===== src/rtl/stopwatch_ctrl.sv =====
// Purpose : stopwatch control FSM; counts timer base ticks into BCD mm:ss.cc and drives the timer and display.
// Latency : a tick updates the counter on the sampling edge (+2 cycles with BASETICK_SYNC); o_disp follows one cycle later.
// Backpressure: none; command pulses are acted on in the cycle they are sampled, or dropped when not legal in the current state.
//
// Ports:
//   i_sclk, i_reset (async, active-high)
//   i_start_stop, i_lap, i_clear : single-cycle command pulses (priority clear > start_stop > lap)
//   i_basetick                   : 100 Hz square wave from the timer
//   o_timerenb, o_timer_clr_n    : timer enable / one-cycle active-low timer clear
//   o_state                      : IDLE=00 RUN=01 STOP=10 LAP=11
//   o_disp                       : BCD {min_t,min_u,sec_t,sec_u,cs_t,cs_u}
//   o_wrap, o_ovf                : rollover pulse / sticky overflow
//
// Optional build macro STOPWATCH_OVF_HOLD_EN: saturate and stop at the limit instead of wrapping.
module stopwatch_ctrl #(
    parameter int MIN_LIMIT     = 59,
    parameter bit BASETICK_SYNC = 1'b1
) (
    input  logic        i_sclk,
    input  logic        i_reset,
    input  logic        i_start_stop,
    input  logic        i_lap,
    input  logic        i_clear,
    input  logic        i_basetick,
    output logic        o_timerenb,
    output logic        o_timer_clr_n,
    output logic [1:0]  o_state,
    output logic [23:0] o_disp,
    output logic        o_wrap,
    output logic        o_ovf
);

    typedef enum logic [1:0] {
        ST_IDLE = 2'b00,
        ST_RUN  = 2'b01,
        ST_STOP = 2'b10,
        ST_LAP  = 2'b11
    } state_t;

    typedef struct packed {
        logic [3:0] min_t;
        logic [3:0] min_u;
        logic [3:0] sec_t;
        logic [3:0] sec_u;
        logic [3:0] cs_t;
        logic [3:0] cs_u;
    } bcd_t;

    localparam logic [3:0] MIN_T   = 4'(MIN_LIMIT / 10);
    localparam logic [3:0] MIN_U   = 4'(MIN_LIMIT % 10);
    localparam bcd_t       MAX_VAL = {MIN_T, MIN_U, 4'd5, 4'd9, 4'd9, 4'd9};

    state_t state_q, st_t, st_n;
    bcd_t   live_q, lap_q, live_n, lap_n, inc;
    logic   bt, bt_d, tick;
    logic   wrap_n, clr_pulse;
    logic   do_clr, do_ss, do_lap;

`ifdef STOPWATCH_OVF_HOLD_EN
    logic   ovf_q, ovf_n;
    assign o_ovf = ovf_q;
`else
    assign o_ovf = 1'b0;
`endif

    // Optional 2-flop synchronizer on the timer output.
    generate
        if (BASETICK_SYNC) begin : g_sync
            logic [1:0] sync_q;
            always_ff @(posedge i_sclk or posedge i_reset) begin
                if (i_reset) sync_q <= 2'b00;
                else         sync_q <= {sync_q[0], i_basetick};
            end
            assign bt = sync_q[1];
        end else begin : g_nosync
            assign bt = i_basetick;
        end
    endgenerate

    assign tick    = bt & ~bt_d;
    assign o_state = state_q;

    // Strict priority: a higher-priority pulse masks the others even when
    // it is itself ignored in the current state.
    assign do_clr = i_clear;
    assign do_ss  = i_start_stop & ~i_clear;
    assign do_lap = i_lap & ~i_clear & ~i_start_stop;

    always_comb begin
        // BCD ripple increment of the live counter.
        inc = live_q;
        if (live_q.cs_u != 4'd9) inc.cs_u = live_q.cs_u + 4'd1;
        else begin
            inc.cs_u = 4'd0;
            if (live_q.cs_t != 4'd9) inc.cs_t = live_q.cs_t + 4'd1;
            else begin
                inc.cs_t = 4'd0;
                if (live_q.sec_u != 4'd9) inc.sec_u = live_q.sec_u + 4'd1;
                else begin
                    inc.sec_u = 4'd0;
                    if (live_q.sec_t != 4'd5) inc.sec_t = live_q.sec_t + 4'd1;
                    else begin
                        inc.sec_t = 4'd0;
                        if (live_q.min_u != 4'd9) inc.min_u = live_q.min_u + 4'd1;
                        else begin
                            inc.min_u = 4'd0;
                            inc.min_t = live_q.min_t + 4'd1;
                        end
                    end
                end
            end
        end

        st_t      = state_q;
        live_n    = live_q;
        lap_n     = lap_q;
        wrap_n    = 1'b0;
        clr_pulse = 1'b0;
`ifdef STOPWATCH_OVF_HOLD_EN
        ovf_n     = ovf_q;
`endif

        // The tick is applied first; the command then acts on the result.
        if (tick && (state_q == ST_RUN || state_q == ST_LAP)) begin
            if (live_q == MAX_VAL) begin
`ifdef STOPWATCH_OVF_HOLD_EN
                ovf_n = 1'b1;
                st_t  = ST_STOP;
`else
                live_n = '0;
                wrap_n = 1'b1;
`endif
            end else begin
                live_n = inc;
            end
        end

        st_n = st_t;
        unique case (st_t)
            ST_IDLE: begin
                if (do_ss) begin
                    st_n      = ST_RUN;
                    clr_pulse = 1'b1;   // restart timer so the first tick is a full period
                end
            end
            ST_RUN: begin
                if (do_ss) st_n = ST_STOP;
                else if (do_lap) begin
                    st_n  = ST_LAP;
                    lap_n = live_n;     // capture includes a same-cycle tick
                end
            end
            ST_LAP: begin
                if (do_ss)       st_n = ST_STOP;
                else if (do_lap) st_n = ST_RUN;
            end
            ST_STOP: begin
                if (do_clr) begin
                    st_n      = ST_IDLE;
                    live_n    = '0;
                    lap_n     = '0;
                    clr_pulse = 1'b1;
`ifdef STOPWATCH_OVF_HOLD_EN
                    ovf_n     = 1'b0;
                end else if (do_ss && !ovf_n) begin
`else
                end else if (do_ss) begin
`endif
                    st_n = ST_RUN;      // resume without timer clear keeps the tick phase
                end
            end
            default: st_n = ST_IDLE;
        endcase
    end

    always_ff @(posedge i_sclk or posedge i_reset) begin
        if (i_reset) begin
            state_q       <= ST_IDLE;
            live_q        <= '0;
            lap_q         <= '0;
            bt_d          <= 1'b0;
            o_timerenb    <= 1'b0;
            o_timer_clr_n <= 1'b1;
            o_wrap        <= 1'b0;
            o_disp        <= '0;
`ifdef STOPWATCH_OVF_HOLD_EN
            ovf_q         <= 1'b0;
`endif
        end else begin
            state_q       <= st_n;
            live_q        <= live_n;
            lap_q         <= lap_n;
            bt_d          <= bt;
            o_timerenb    <= (st_n == ST_RUN) || (st_n == ST_LAP);
            o_timer_clr_n <= ~clr_pulse;
            o_wrap        <= wrap_n;
            o_disp        <= (state_q == ST_LAP) ? lap_q : live_q;
`ifdef STOPWATCH_OVF_HOLD_EN
            ovf_q         <= ovf_n;
`endif
        end
    end

endmodule


===== config.mk =====
export PLATFORM = ihp-sg13g2
export DESIGN_NAME = stopwatch_ctrl
export DESIGN_NICKNAME = d
export VERILOG_FILES = /design/src/rtl/stopwatch_ctrl.sv
export SDC_FILE = /design/constraint.sdc
export NUM_CORES = 1
export LEC_CHECK = 0
export BUFFER_PORTS_ARGS = -buffer_cell sg13g2_buf_1
export CAP_MARGIN = 20
export CORE_ASPECT_RATIO = 0.5
export CORE_MARGIN = 24
export CORE_UTILIZATION = 58
export CTS_CLUSTER_SIZE = 4
export DETAILED_ROUTE_END_ITERATION = 6
export GPL_TIMING_DRIVEN = 0
export HOLD_SLACK_MARGIN = 0.15
export PLACE_DENSITY_LB_ADDON = 0.2
export SKIP_LAST_GASP = 1
export SLEW_MARGIN = 5
export SYNTH_ARGS = -nofsm -noshare
export SYNTH_HDL_FRONTEND = slang
export SYNTH_SLANG_ARGS = --single-unit

===== constraint.sdc =====
create_clock -name i_sclk -period 2.8 [get_ports i_sclk]
set_input_delay 0.84 -clock i_sclk [delete_from_list [all_inputs] [get_ports i_sclk]]
set_output_delay 0.84 -clock i_sclk [all_outputs]
set_load 0.02 [all_outputs]

Word level (Yosys, flattened, before mapping) --
Cells that the tools add are included.
Storage, ports and cells: input port bits 6, logic and storage cells 84, register bits 80
Operators by class: eq/ne operators 14, mux-type cells 31, reduce and logical (&&, ||, !) cells 6, bitwise logic cells 8, add/subtract/negate cells 6
Operators with widths (count):
- two-way mux 24 bit | 8
- one-hot mux 24 bit (2 select lines) | 1
- adder 4 x 1 -> 4 bit, second input constant | 6
- equality test 24 x 23 -> 1 bit, second input constant | 1
- two-way mux 4 bit | 6
- two-way mux 20 bit | 1
- two-way mux 16 bit | 1
- inequality test 4 bit, second input constant | 4
- two-way mux 12 bit | 1
- two-way mux 2 bit | 6
- two-way mux 8 bit | 1
- one-hot mux 2 bit (4 select lines) | 1
- equality test 2 bit, second input constant | 3
- inequality test 2 bit, second input constant | 3
- bitwise AND 1 bit | 4
- equality test 2 x 1 -> 1 bit, second input constant | 2
- two-way mux 1 bit | 4
- inequality test 4 x 3 -> 1 bit, second input constant | 1
- NOT 1 bit | 4
- AND reduction 4 bit | 1
- zero test 2 bit | 1
- logical OR 1 bit | 2
- one-hot mux 1 bit (2 select lines) | 1
- nonzero test 2 bit | 1
- logical AND 1 bit | 1

Depth between registers and ports, before layout --
Gate-level depths: netlist of run 1.
depth after elaboration 11, mapped depth 8, mapped depth without buffers 5

Worst setup path before layout of run 1 --
No wires, ideal clock.
path kind input to register, from in i_lap, to reg lap_q[19] (netlist name), data arrival time 1.518 ns, data required time 2.671 ns, library setup time 0.129 ns, cell stages on the path 6, setup slack 1.153 ns, cells stage by stage nor2b_1 > nand3_1 > buf_1 > buf_1 > buf_1 > o21ai_1
Between the ends: cells in the longest elaborated chain, start to end 4
RTL lines:
- from (decl) | RTL line 22 | input logic i_lap,
- bitwise AND 1 bit (2 in a row) | RTL line 87 | assign do_lap = i_lap & ~i_clear & ~i_start_stop;
- inequality test 2 bit (no source line)
- AND reduction 4 bit (no source line)
- to (signal assigned) | RTL line 192 | lap_q <= lap_n;
- to (decl) | RTL line 54 | bcd_t live_q, lap_q, live_n, lap_n, inc;
No other way between the ends. A chain may end at the register's enable or synchronous reset.

Final worst setup path of run 1 --
from in i_clear, to reg lap_q[8] (netlist name)
Between the ends: cells in the longest elaborated chain, start to end 5, elaborated cells between the ends (all ways) 8, those cells by class eq/ne: 3; bitwise: 4; reduce/logical: 1
RTL lines:
- from (decl) | RTL line 23 | input logic i_clear,
- NOT 1 bit | RTL line 86, 87
- bitwise AND 1 bit (2 in a row) | RTL line 87
- inequality test 2 bit (no source line)
- AND reduction 4 bit (no source line) (*)
Every way passes the cells marked *; elsewhere a longest branch is shown, timed or not.

==> flow_summary.yaml, run 1 <==
synthesis:
  synth_area_per_cell_um2: 19.3
  synth_seq_area_share_pct: 58.2
  syn_nets: 351
  ys_top_cells_by_count: "dfrbpq_1, mux2_1, nor2_1, nand3_1, o21ai_1"
  syn_inst: 345
  yosys_register_bits: 79
  yosysMostFrequentCell: "dfrbpq_1"
  netlist_area_mm2: 0.00665
  synth_area_leaders: "dfrbpq_1, mux2_1, nand3_1"
  synth_ff_type: "dfrbpq_1"
  synth.distinct_cells: 31
  yosysTopAreaCellShare_pct: 58.2
  synth_top_cell_by_area: "dfrbpq_1"
  yosys_warnings: 1
sta:
  drv_slew: 0
  final.min_clock_period_ns: 2.10
  timing.hold.ws_ns: 0.199
  setup_viol: 0
  fanout_violations: 1
  skew_ns: 0.00960
  max_freq_mhz: 475
  rsz0062_at_grt: "no"
  relSlewSlack_pct: 75.5
  worstMarginPinSlew_ns: 0.614
  hold_viol_final: 0
  fin_crit_sh_pct: 75.2
power:
  powerDensity_mw_per_mm2: 533
  irDropWorstVdd_v: 0.00406
  power_leakage_uw: 0.244
  finalPower_uw: 4190
final_layout:
  drive_above_1_share_pct: 5.41
  syn_to_final_growth_pct: 18.1
  fin_area_mm2: 0.00785
  n_antenna_cell: 0
  nets: 432
global_routing:
  grt_pass1_wl_mm: 20.4
  grt_pass1_vias: 2900
  grtUsageTotal_pct: 7.41
  grt_max_degree: 17
  grt_overflow: 0
  grt_antenna_before_repair: 0
place:
  dpl-instance-area_mm2: 0.00710
  portBuffers: 34
  place.gp.congestion: 0.504
  dpl.hpwl_mm: 10.0
floorplan:
  start_util_pct: 61.2
  die_y_um: 124
  core_mm2: 0.0109
  rows: 19
  die_w_um: 199
  nWellTaps: 0
  die_area_mm2: 0.0247
  io_pins: 36
clock_tree:
  holdBufCountCts: 0
  root_buffer: "buf_8"
  tritoncts: "done"
  htree_levels: 4
  cts_resized: 0
  post-cts-setup-buffers: 0
  numClockSinks: 79
  clock_latency_ns: 0.30
  clkTransAtPathRegs_ns: 0.03
  cts_buffer_depth: 2
  numCtsBuffers: 17
status:
  outcome: "finished with violations"
  violations: "max-fanout violations"
critical_path:
  cp-endpoint: "lap_q[8]$_DFFE_PP0P_"
  crit_type: "in2reg"
  cp.required_ns: 2.96
  r2r_start: "o_state[0]$_DFF_PP0_"
  worst-path-max-fanout: 8
  end_kind: "flip-flop"
  start_kind: "primary input"
  ff2ff_path_depth: 9
  critical_path_arrival_ns: 2.26
  crit_path_start: "i_clear"
  rrSetupSlack_ns: 1.08
  r2r_end: "live_q[11]$_DFF_PP0_"
job:
  max_cap_violations: 0
drt:
  wl_per_cell_um: 30.7
  drcViolationCount: 0
  via_per_inst: 6.74
  num_vias: 2865
  drt-initial-drc-count: 181
  wl_mm: 13.0
  ant_nets: 0
  firstDrtPassIters: 4
min_path:
  hold_class: "reg2reg"
## metrics by stage
stage | utilization [%] | setup TNS [ns] | instances | setup slack [ns]
after CTS | 72.3 | 0 | 425 | 0.755
after global routing | 72.3 | 0 | 425 | 0.588
final | 72.3 | 0 | 425 | 0.696
after floorplan | - | 0 | 345 | 0.381
after detailed placement | 65.4 | 0 | 407 | 0.449
after global placement | 63.5 | -7.10 | 379 | -0.110
## how the worst min path moves through the flow
stage                                     from  cells past startpoint                    endpoint  slack [ns]
floorplan           g_sync.sync_q[0]$_DFF_PP0_                      0  g_sync.sync_q[1]$_DFF_PP0_        0.18
global placement    g_sync.sync_q[0]$_DFF_PP0_                      0  g_sync.sync_q[1]$_DFF_PP0_        0.19
detailed placement  g_sync.sync_q[0]$_DFF_PP0_                      0  g_sync.sync_q[1]$_DFF_PP0_        0.19
CTS                 g_sync.sync_q[0]$_DFF_PP0_                      0  g_sync.sync_q[1]$_DFF_PP0_        0.21
global route        g_sync.sync_q[1]$_DFF_PP0_                      0              bt_d$_DFF_PP0_        0.22
finish              g_sync.sync_q[0]$_DFF_PP0_                      0  g_sync.sync_q[1]$_DFF_PP0_        0.20
## power breakdown
part / switching [uW] / internal, uW / total [uW]
Sequential: 150 / 2040 / 2190
Combinational: 449 / 338 / 787
Clock: 353 / 854 / 1210
## cell type report
type                       count  area [um2]
buffer                        21         194
clock buffer                  17         749
clock inverter                 1        5.44
fill                         463        3000
inverter                      15        81.6
multi-input combinational    229        2500
sequential                    79        3870
tie                            1        7.26
timing repair buffer          62         450
## sequential cells by signal, indices dropped and copies added, names as in the netlist
signal,count
lap_q,24
o_disp,24
o_state,2
g_sync.sync_q,2
live_q,24
bt_d,1
o_timer_clr_n,1
o_wrap,1
## cell families (layout without fill, tap and decap cells)
kind of cell	Yosys count	after routing	share of synthesized area (%)
AND/OR/NAND/NOR	145	145	20.4
flip-flops	79	79	58.2
AO/OA/AOI/OAI	41	41	6.06
buffers and inverters	36	116	4.15
multiplexers	31	31	8.46
XOR/XNOR	12	12	2.62
other	1	1	0.109
## placed cells by master, fill, tap and decap left out
cell / Yosys / routed
a21o_1: 6 / 6
a21oi_1: 6 / 6
a221oi_1: 1 / 1
a22oi_1: 2 / 2
and2_1: 11 / 11
and3_1: 7 / 7
and4_1: 3 / 3
buf_1: 17 / 79
buf_16: 0 / 16
buf_2: 1 / 1
buf_4: 1 / 1
buf_8: 2 / 3
dfrbpq_1: 79 / 79
inv_1: 15 / 16
mux2_1: 31 / 31
nand2_1: 15 / 15
nand2b_1: 11 / 11
nand3_1: 26 / 26
nand3b_1: 2 / 2
nand4_1: 15 / 15
nor2_1: 29 / 29
nor2b_1: 9 / 9
nor3_1: 5 / 5
nor3_2: 2 / 2
nor4_1: 4 / 4
o21ai_1: 26 / 26
or2_1: 1 / 1
or3_1: 2 / 2
or4_1: 3 / 3
tielo: 1 / 1
xnor2_1: 6 / 6
xor2_1: 6 / 6
## layer usage
| metal | vias to the layer above | global-route usage [%] | wire (um) |
|---|---|---|---|
| Metal2 | 1322 | 16.9 | 6110 |
| Metal5 | - | 0 | 0 |
| Metal3 | 117 | 13.0 | 6320 |
| Metal4 | 0 | 0.143 | 592 |
| Metal1 | 1426 | - | - |
## critical path, cell delays in order
cell and delay [ns]:
buf_1 0.12, nor2_1 0.11, nand3_1 0.07, buf_1 0.13, buf_1 0.16, buf_1 0.20, buf_1 0.19, buf_1 0.26
nand3_1 0.14, o21ai_1 0.06
Note: power is estimated with default switching activity, not from simulation.
==> run 2, diff against run 1 <==
- ABC_AREA: default -> 1
- CORE_UTILIZATION: 58 -> 57
- clock period: 2.8 -> 1.95 ns (I/O delays scaled with it)
==> flow_summary.yaml, run 2 <==
critical_path:
  r2r_end: "lap_q[21]$_DFFE_PP0P_"
  r2r_start: "o_state[0]$_DFF_PP0_"
  path_cells: "nand2_2 -> nor3_2 -> nand4_1 -> buf_2 -> nor3_2 -> nand4_1 -> buf_2 -> nor3_2 -> buf_1 -> xor2_1 -> nand2_2 -> o21ai_1"
  critical_path_arrival_ns: 2.02
  worst-path-max-fanout: 8
  crit_type: "reg2reg"
  cp.required_ns: 2.11
  end_kind: "flip-flop"
  ff2ff_path_depth: 12
  rrSetupSlack_ns: 0.08
  cpMaxStageDelayCell: "dfrbpq_1"
  start_kind: "flip-flop"
  max_stage_delay_ns: 0.26
  crit_top_cell: "nor3_2"
clock_tree:
  cts_resized: 0
  clkTransAtPathRegs_ns: 0.03
  holdBufCountCts: 0
  htree_levels: 4
  root_buffer: "buf_8"
  numClockSinks: 79
  numCtsBuffers: 17
  cts_buffer_depth: 2
  clock_latency_ns: 0.29
  tritoncts: "done"
final_layout:
  nets: 435
  final_cell_mix: "buf_1, dfrbpq_1, nand2_1, nor2_1, inv_1"
  syn_to_final_growth_pct: 20.8
  reg_top3: "lap_q (24), live_q (24), o_disp (24)"
  drive_above_1_share_pct: 5.84
  n_antenna_cell: 0
sta:
  drv_slew: 0
  setup_viol: 0
  setup_slack_ns: 0.0817
  final.min_clock_period_ns: 1.87
  skew_ns: 0.00533
  timing.hold.ws_ns: 0.191
  hold_viol_final: 0
  worstMarginPinSlew_ns: 0.499
  max_freq_mhz: 535
  fin_crit_sh_pct: 95.8
  relSlewSlack_pct: 80.1
  fanout_violations: 1
  final.setup.tns_ns: 0
synthesis:
  synth_seq_area_share_pct: 64.2
  yosys_register_bits: 79
  yosysMostFrequentCell: "dfrbpq_1"
  yosys_warnings: 1
  synth_top_cell_by_area: "dfrbpq_1"
  synth_area_per_cell_um2: 17.6
  netlist_area_mm2: 0.00603
  ys_top_cells_by_count: "dfrbpq_1, nand2_1, nor2_1, inv_1, o21ai_1"
  synth.distinct_cells: 22
  yosysTopAreaCellShare_pct: 64.2
  synth_ff_type: "dfrbpq_1"
  synth_area_leaders: "dfrbpq_1, nand2_1, nor2_1"
  syn_inst: 342
  syn_nets: 348
floorplan:
  rows: 18
  die_area_mm2: 0.0234
  io_pins: 36
  die_w_um: 193
  core_mm2: 0.00990
  start_util_pct: 61.0
  die_y_um: 121
  nWellTaps: 0
drt:
  drcViolationCount: 0
  firstDrtPassIters: 5
  num_vias: 2509
  metal4_wirelength_um: 210
  wl_metal3_mm: 4.80
  drt-initial-drc-count: 171
  wl_per_cell_um: 24.6
  ant_nets: 0
  wl_mm: 10.5
  wl_metal2_mm: 5.53
  via_per_inst: 5.86
power:
  finalPower_uw: 5030
  irDropWorstVdd_v: 0.00996
  powerDensity_mw_per_mm2: 690
  power_leakage_uw: 0.212
min_path:
  hold_class: "reg2reg"
  min-delay-start: "g_sync.sync_q[0]$_DFF_PP0_"
  hold_depth: 0
  hold_end: "g_sync.sync_q[1]$_DFF_PP0_"
status:
  violations: "max-fanout violations"
  outcome: "finished with violations"
global_routing:
  grt_pass1_wl_mm: 16.5
  grt_max_degree: 17
  grt_pass1_vias: 2547
  grt_overflow: 0
  grtUsageTotal_pct: 6.38
  grt_antenna_before_repair: 0
place:
  pre_cts_ws_ns: -0.173
  place.gp.congestion: 0.461
  dpl.hpwl_mm: 7.68
  portBuffers: 34
job:
  max_cap_violations: 0
run 2: changes by cell type after synthesis, sizes merged, moves of 13 or more:
cell,delta
nor2,+21
a21oi,+14
inv,+26
nand3,-13
nand2,+41
mux2,-27
run 2: cells by family (layout without fill, tap and decap cells):
logic type,after synthesis,count (layout),share of synthesized area [%]
and+or+nand+nor,143,143,19.2
DFF,79,79,64.2
buffers and inverters,54,140,5.26
AOI/OAI and AO/OA,52,52,7.85
xor gates and xnor gates,9,9,2.17
muxes,4,4,1.20
other,1,1,0.120
run 2: report_power, final:
group	switching, uW	internal [uW]
Clock	503	1230
Combinational	360	188
Sequential	94.2	2660
run 2: critical path: cells and delay by family, from the launching register on:
family / cells / cell delay (ns)
buffers and inverters: 3 / 0.36
xor gates and xnor gates: 1 / 0.12
and+or+nand+nor: 7 / 0.90
DFF: 1 / 0.26
AOI/OAI and AO/OA: 1 / 0.09
run 2: metal layers:
| layer | GRT usage, % | share of wire [%] |
|---|---|---|
| Metal2 | 15.7 | 52 |
| Metal3 | 10.4 | 46 |
| Metal4 | 0.0393 | 2.0 |
| Metal5 | 0 | 0 |
run 2: worst max path at each step:
stage | from | end | depth (start not counted)
global route | o_state[0]$_DFF_PP0_ | lap_q[23]$_DFFE_PP0P_ | 12
detailed placement | o_state[0]$_DFF_PP0_ | lap_q[21]$_DFFE_PP0P_ | 9
CTS | o_state[0]$_DFF_PP0_ | lap_q[22]$_DFFE_PP0P_ | 11
finish | o_state[0]$_DFF_PP0_ | lap_q[21]$_DFFE_PP0P_ | 12
global placement | o_state[0]$_DFF_PP0_ | lap_q[21]$_DFFE_PP0P_ | 9
floorplan | o_state[0]$_DFF_PP0_ | lap_q[21]$_DFFE_PP0P_ | 9
run 2: area by class of cell:
type | instances | area (um2)
Buffer | 13 | 94.3
Clock buffer | 17 | 749
Clock inverter | 1 | 5.44
Fill cell | 425 | 2610
Inverter | 41 | 225
Multi-Input combinational cell | 208 | 1840
Sequential cell | 79 | 3870
Tie cell | 1 | 7.26
Timing Repair Buffer | 68 | 497
run 2: stage by stage:
step                      cells  instance area (um2)  util (%)
after global routing        428                 7290      73.6
after global placement      376                 6280      63.5
after floorplan             342                 6030         -
final                       428                 7290      73.6
after detailed placement    401                 6460      65.3
after CTS                   421                 7230      73.1
run 2: what timing repair did:
item,in CTS,in global routing
hold endpoints to repair,0,0
pin swaps,1,4
endpoints found under the setup margin,8,10
setup buffers,2,7
==> run 3, diff against run 2 <==
- CORE_MARGIN: 24 -> default
- SETUP_SLACK_MARGIN: default -> 0.4
==> flow_summary.yaml, run 3 (same netlist as run 2, synthesis figures left out) <==
min_path:
  hold_end: "g_sync.sync_q[1]$_DFF_PP0_"
  hold_class: "reg2reg"
  hold_depth: 0
  min-delay-start: "g_sync.sync_q[0]$_DFF_PP0_"
sta:
  final.setup.tns_ns: 0
  max_freq_mhz: 630
  fin_crit_sh_pct: 81.5
  setup_viol: 0
  relSlewSlack_pct: 90.0
  hold_viol_final: 0
  skew_ns: 0.00445
  fanout_violations: 1
  final.min_clock_period_ns: 1.59
  worstMarginPinSlew_ns: 0.250
  drv_slew: 0
  rsz0062_at_grt: "yes"
place:
  dpl.hpwl_mm: 7.53
  portBuffers: 34
  place.gp.congestion: 0.472
  dpl-instance-area_mm2: 0.00646
final_layout:
  reg_top3: "lap_q (24), live_q (24), o_disp (24)"
  utilization_pct: 77.5
  final_common_cell: "buf_1"
  final_cell_mix: "buf_1, dfrbpq_1, nand2_1, nor2_1, inv_1"
  nets: 450
  fin_area_mm2: 0.00764
  syn_to_final_growth_pct: 26.7
  n_antenna_cell: 0
  drive_above_1_share_pct: 13.3
critical_path:
  r2r_end: "lap_q[21]$_DFFE_PP0P_"
  critical_path_arrival_ns: 1.75
  r2r_start: "live_q[3]$_DFF_PP0_"
  critPathBufInv: 3
  cpMaxStageDelayCell: "nand4_1"
  start_kind: "flip-flop"
  max_stage_delay_ns: 0.21
  path_cells: "inv_4 -> nor3_2 -> nand4_1 -> buf_2 -> nor3_2 -> nand4_1 -> nor3_2 -> buf_8 -> xor2_1 -> nand2_2 -> o21ai_1"
  end_kind: "flip-flop"
  worst-path-max-fanout: 5
  cp.required_ns: 2.11
  ff2ff_path_depth: 11
  crit_type: "reg2reg"
  rrSetupSlack_ns: 0.36
  crit_top_cell: "nor3_2"
  critPathTopFamily: "simple AND/OR/NAND/NOR gates"
power:
  power_leakage_uw: 0.201
  finalPower_uw: 5190
  powerDensity_mw_per_mm2: 679
  irDropWorstVdd_v: 0.0106
drt:
  wl_per_cell_um: 24.0
  wl_metal2_mm: 5.52
  wl_metal3_mm: 5.07
  wl_mm: 11.0
  ant_nets: 0
  via_per_inst: 5.87
  num_vias: 2683
  metal4_wirelength_um: 375
  drcViolationCount: 0
  firstDrtPassIters: 4
  drt-initial-drc-count: 150
global_routing:
  grt_max_degree: 17
  grt_overflow: 0
  grt_antenna_before_repair: 0
  grtUsageTotal_pct: 8.10
  grt_pass1_vias: 2690
  grt_pass1_wl_mm: 17.3
clock_tree:
  tritoncts: "done"
  numClockSinks: 79
  root_buffer: "buf_8"
  numCtsBuffers: 17
  cts_buffer_depth: 2
  clkTransAtPathRegs_ns: 0.03
  htree_levels: 4
  clock_latency_ns: 0.29
  holdBufCountCts: 0
status:
  outcome: "finished with violations"
  violations: "max-fanout violations"
job:
  max_cap_violations: 0
floorplan:
  io_pins: 36
  nWellTaps: 0
  die_y_um: 108
  die_area_mm2: 0.0194
  start_util_pct: 61.2
  rows: 18
  core_mm2: 0.00986
  die_w_um: 180
run 3: per-stage QoR:
stage          instances  hold slack (ns)  setup WS, ns
2_1_floorplan        342            0.184         0.273
6_report             457            0.193         0.362
3_3_place_gp         376            0.184       -0.0443
4_1_cts              441            0.193         0.392
3_5_place_dp         400            0.185        -0.169
5_1_grt              457            0.197         0.226
run 3: routing by layer:
metal   part of all wire, %  global-route usage (%)
Metal2                   50                    20.7
Metal5                 0.23                       0
Metal3                   46                    12.9
Metal4                  3.4                       0
run 3: report_power, final:
part | switching (uW) | internal (uW) | total (uW)
registers | 95.5 | 2660 | 2760
logic | 378 | 204 | 582
clock network | 541 | 1310 | 1850
run 3: area by class of cell:
| class | count | area, um2 |
|---|---|---|
| Multi-Input combinational cell | 208 | 1920 |
| Clock buffer | 31 | 851 |
| Fill cell | 374 | 2220 |
| Sequential cell | 79 | 3880 |
| Clock inverter | 1 | 5.44 |
| Tie cell | 1 | 7.26 |
| Buffer | 13 | 94.3 |
| Timing Repair Buffer | 83 | 646 |
| Inverter | 41 | 240 |
run 3: timing repair:
item	CTS	global route
setup buffers	9	16
pin swaps	7	11
endpoints found under the setup margin	35	32
gates resized for setup	8	30
run 3: worst reg2reg max path, stage by stage, from the launching register on:
cell and delay (ns):
dfrbpq_2 0.20, inv_4 0.03, nor3_2 0.10, nand4_1 0.12, buf_2 0.11, nor3_2 0.14, nand4_1 0.21, nor3_2 0.14
buf_8 0.11, xor2_1 0.12, nand2_2 0.07, o21ai_1 0.09
run 3: worst max-delay path by stage:
stage                                    start                    end  slack [ns]  depth (start not counted)
global placement          o_state[0]$_DFF_PP0_  lap_q[21]$_DFFE_PP0P_       -0.04                          9
global route               live_q[3]$_DFF_PP0_  lap_q[21]$_DFFE_PP0P_        0.23                         11
detailed placement        o_state[0]$_DFF_PP0_  lap_q[21]$_DFFE_PP0P_       -0.17                          9
finish                     live_q[3]$_DFF_PP0_  lap_q[21]$_DFFE_PP0P_        0.36                         11
floorplan                 o_state[0]$_DFF_PP0_  lap_q[21]$_DFFE_PP0P_        0.27                          9
CTS                 g_sync.sync_q[1]$_DFF_PP0_  lap_q[21]$_DFFE_PP0P_        0.39                         11
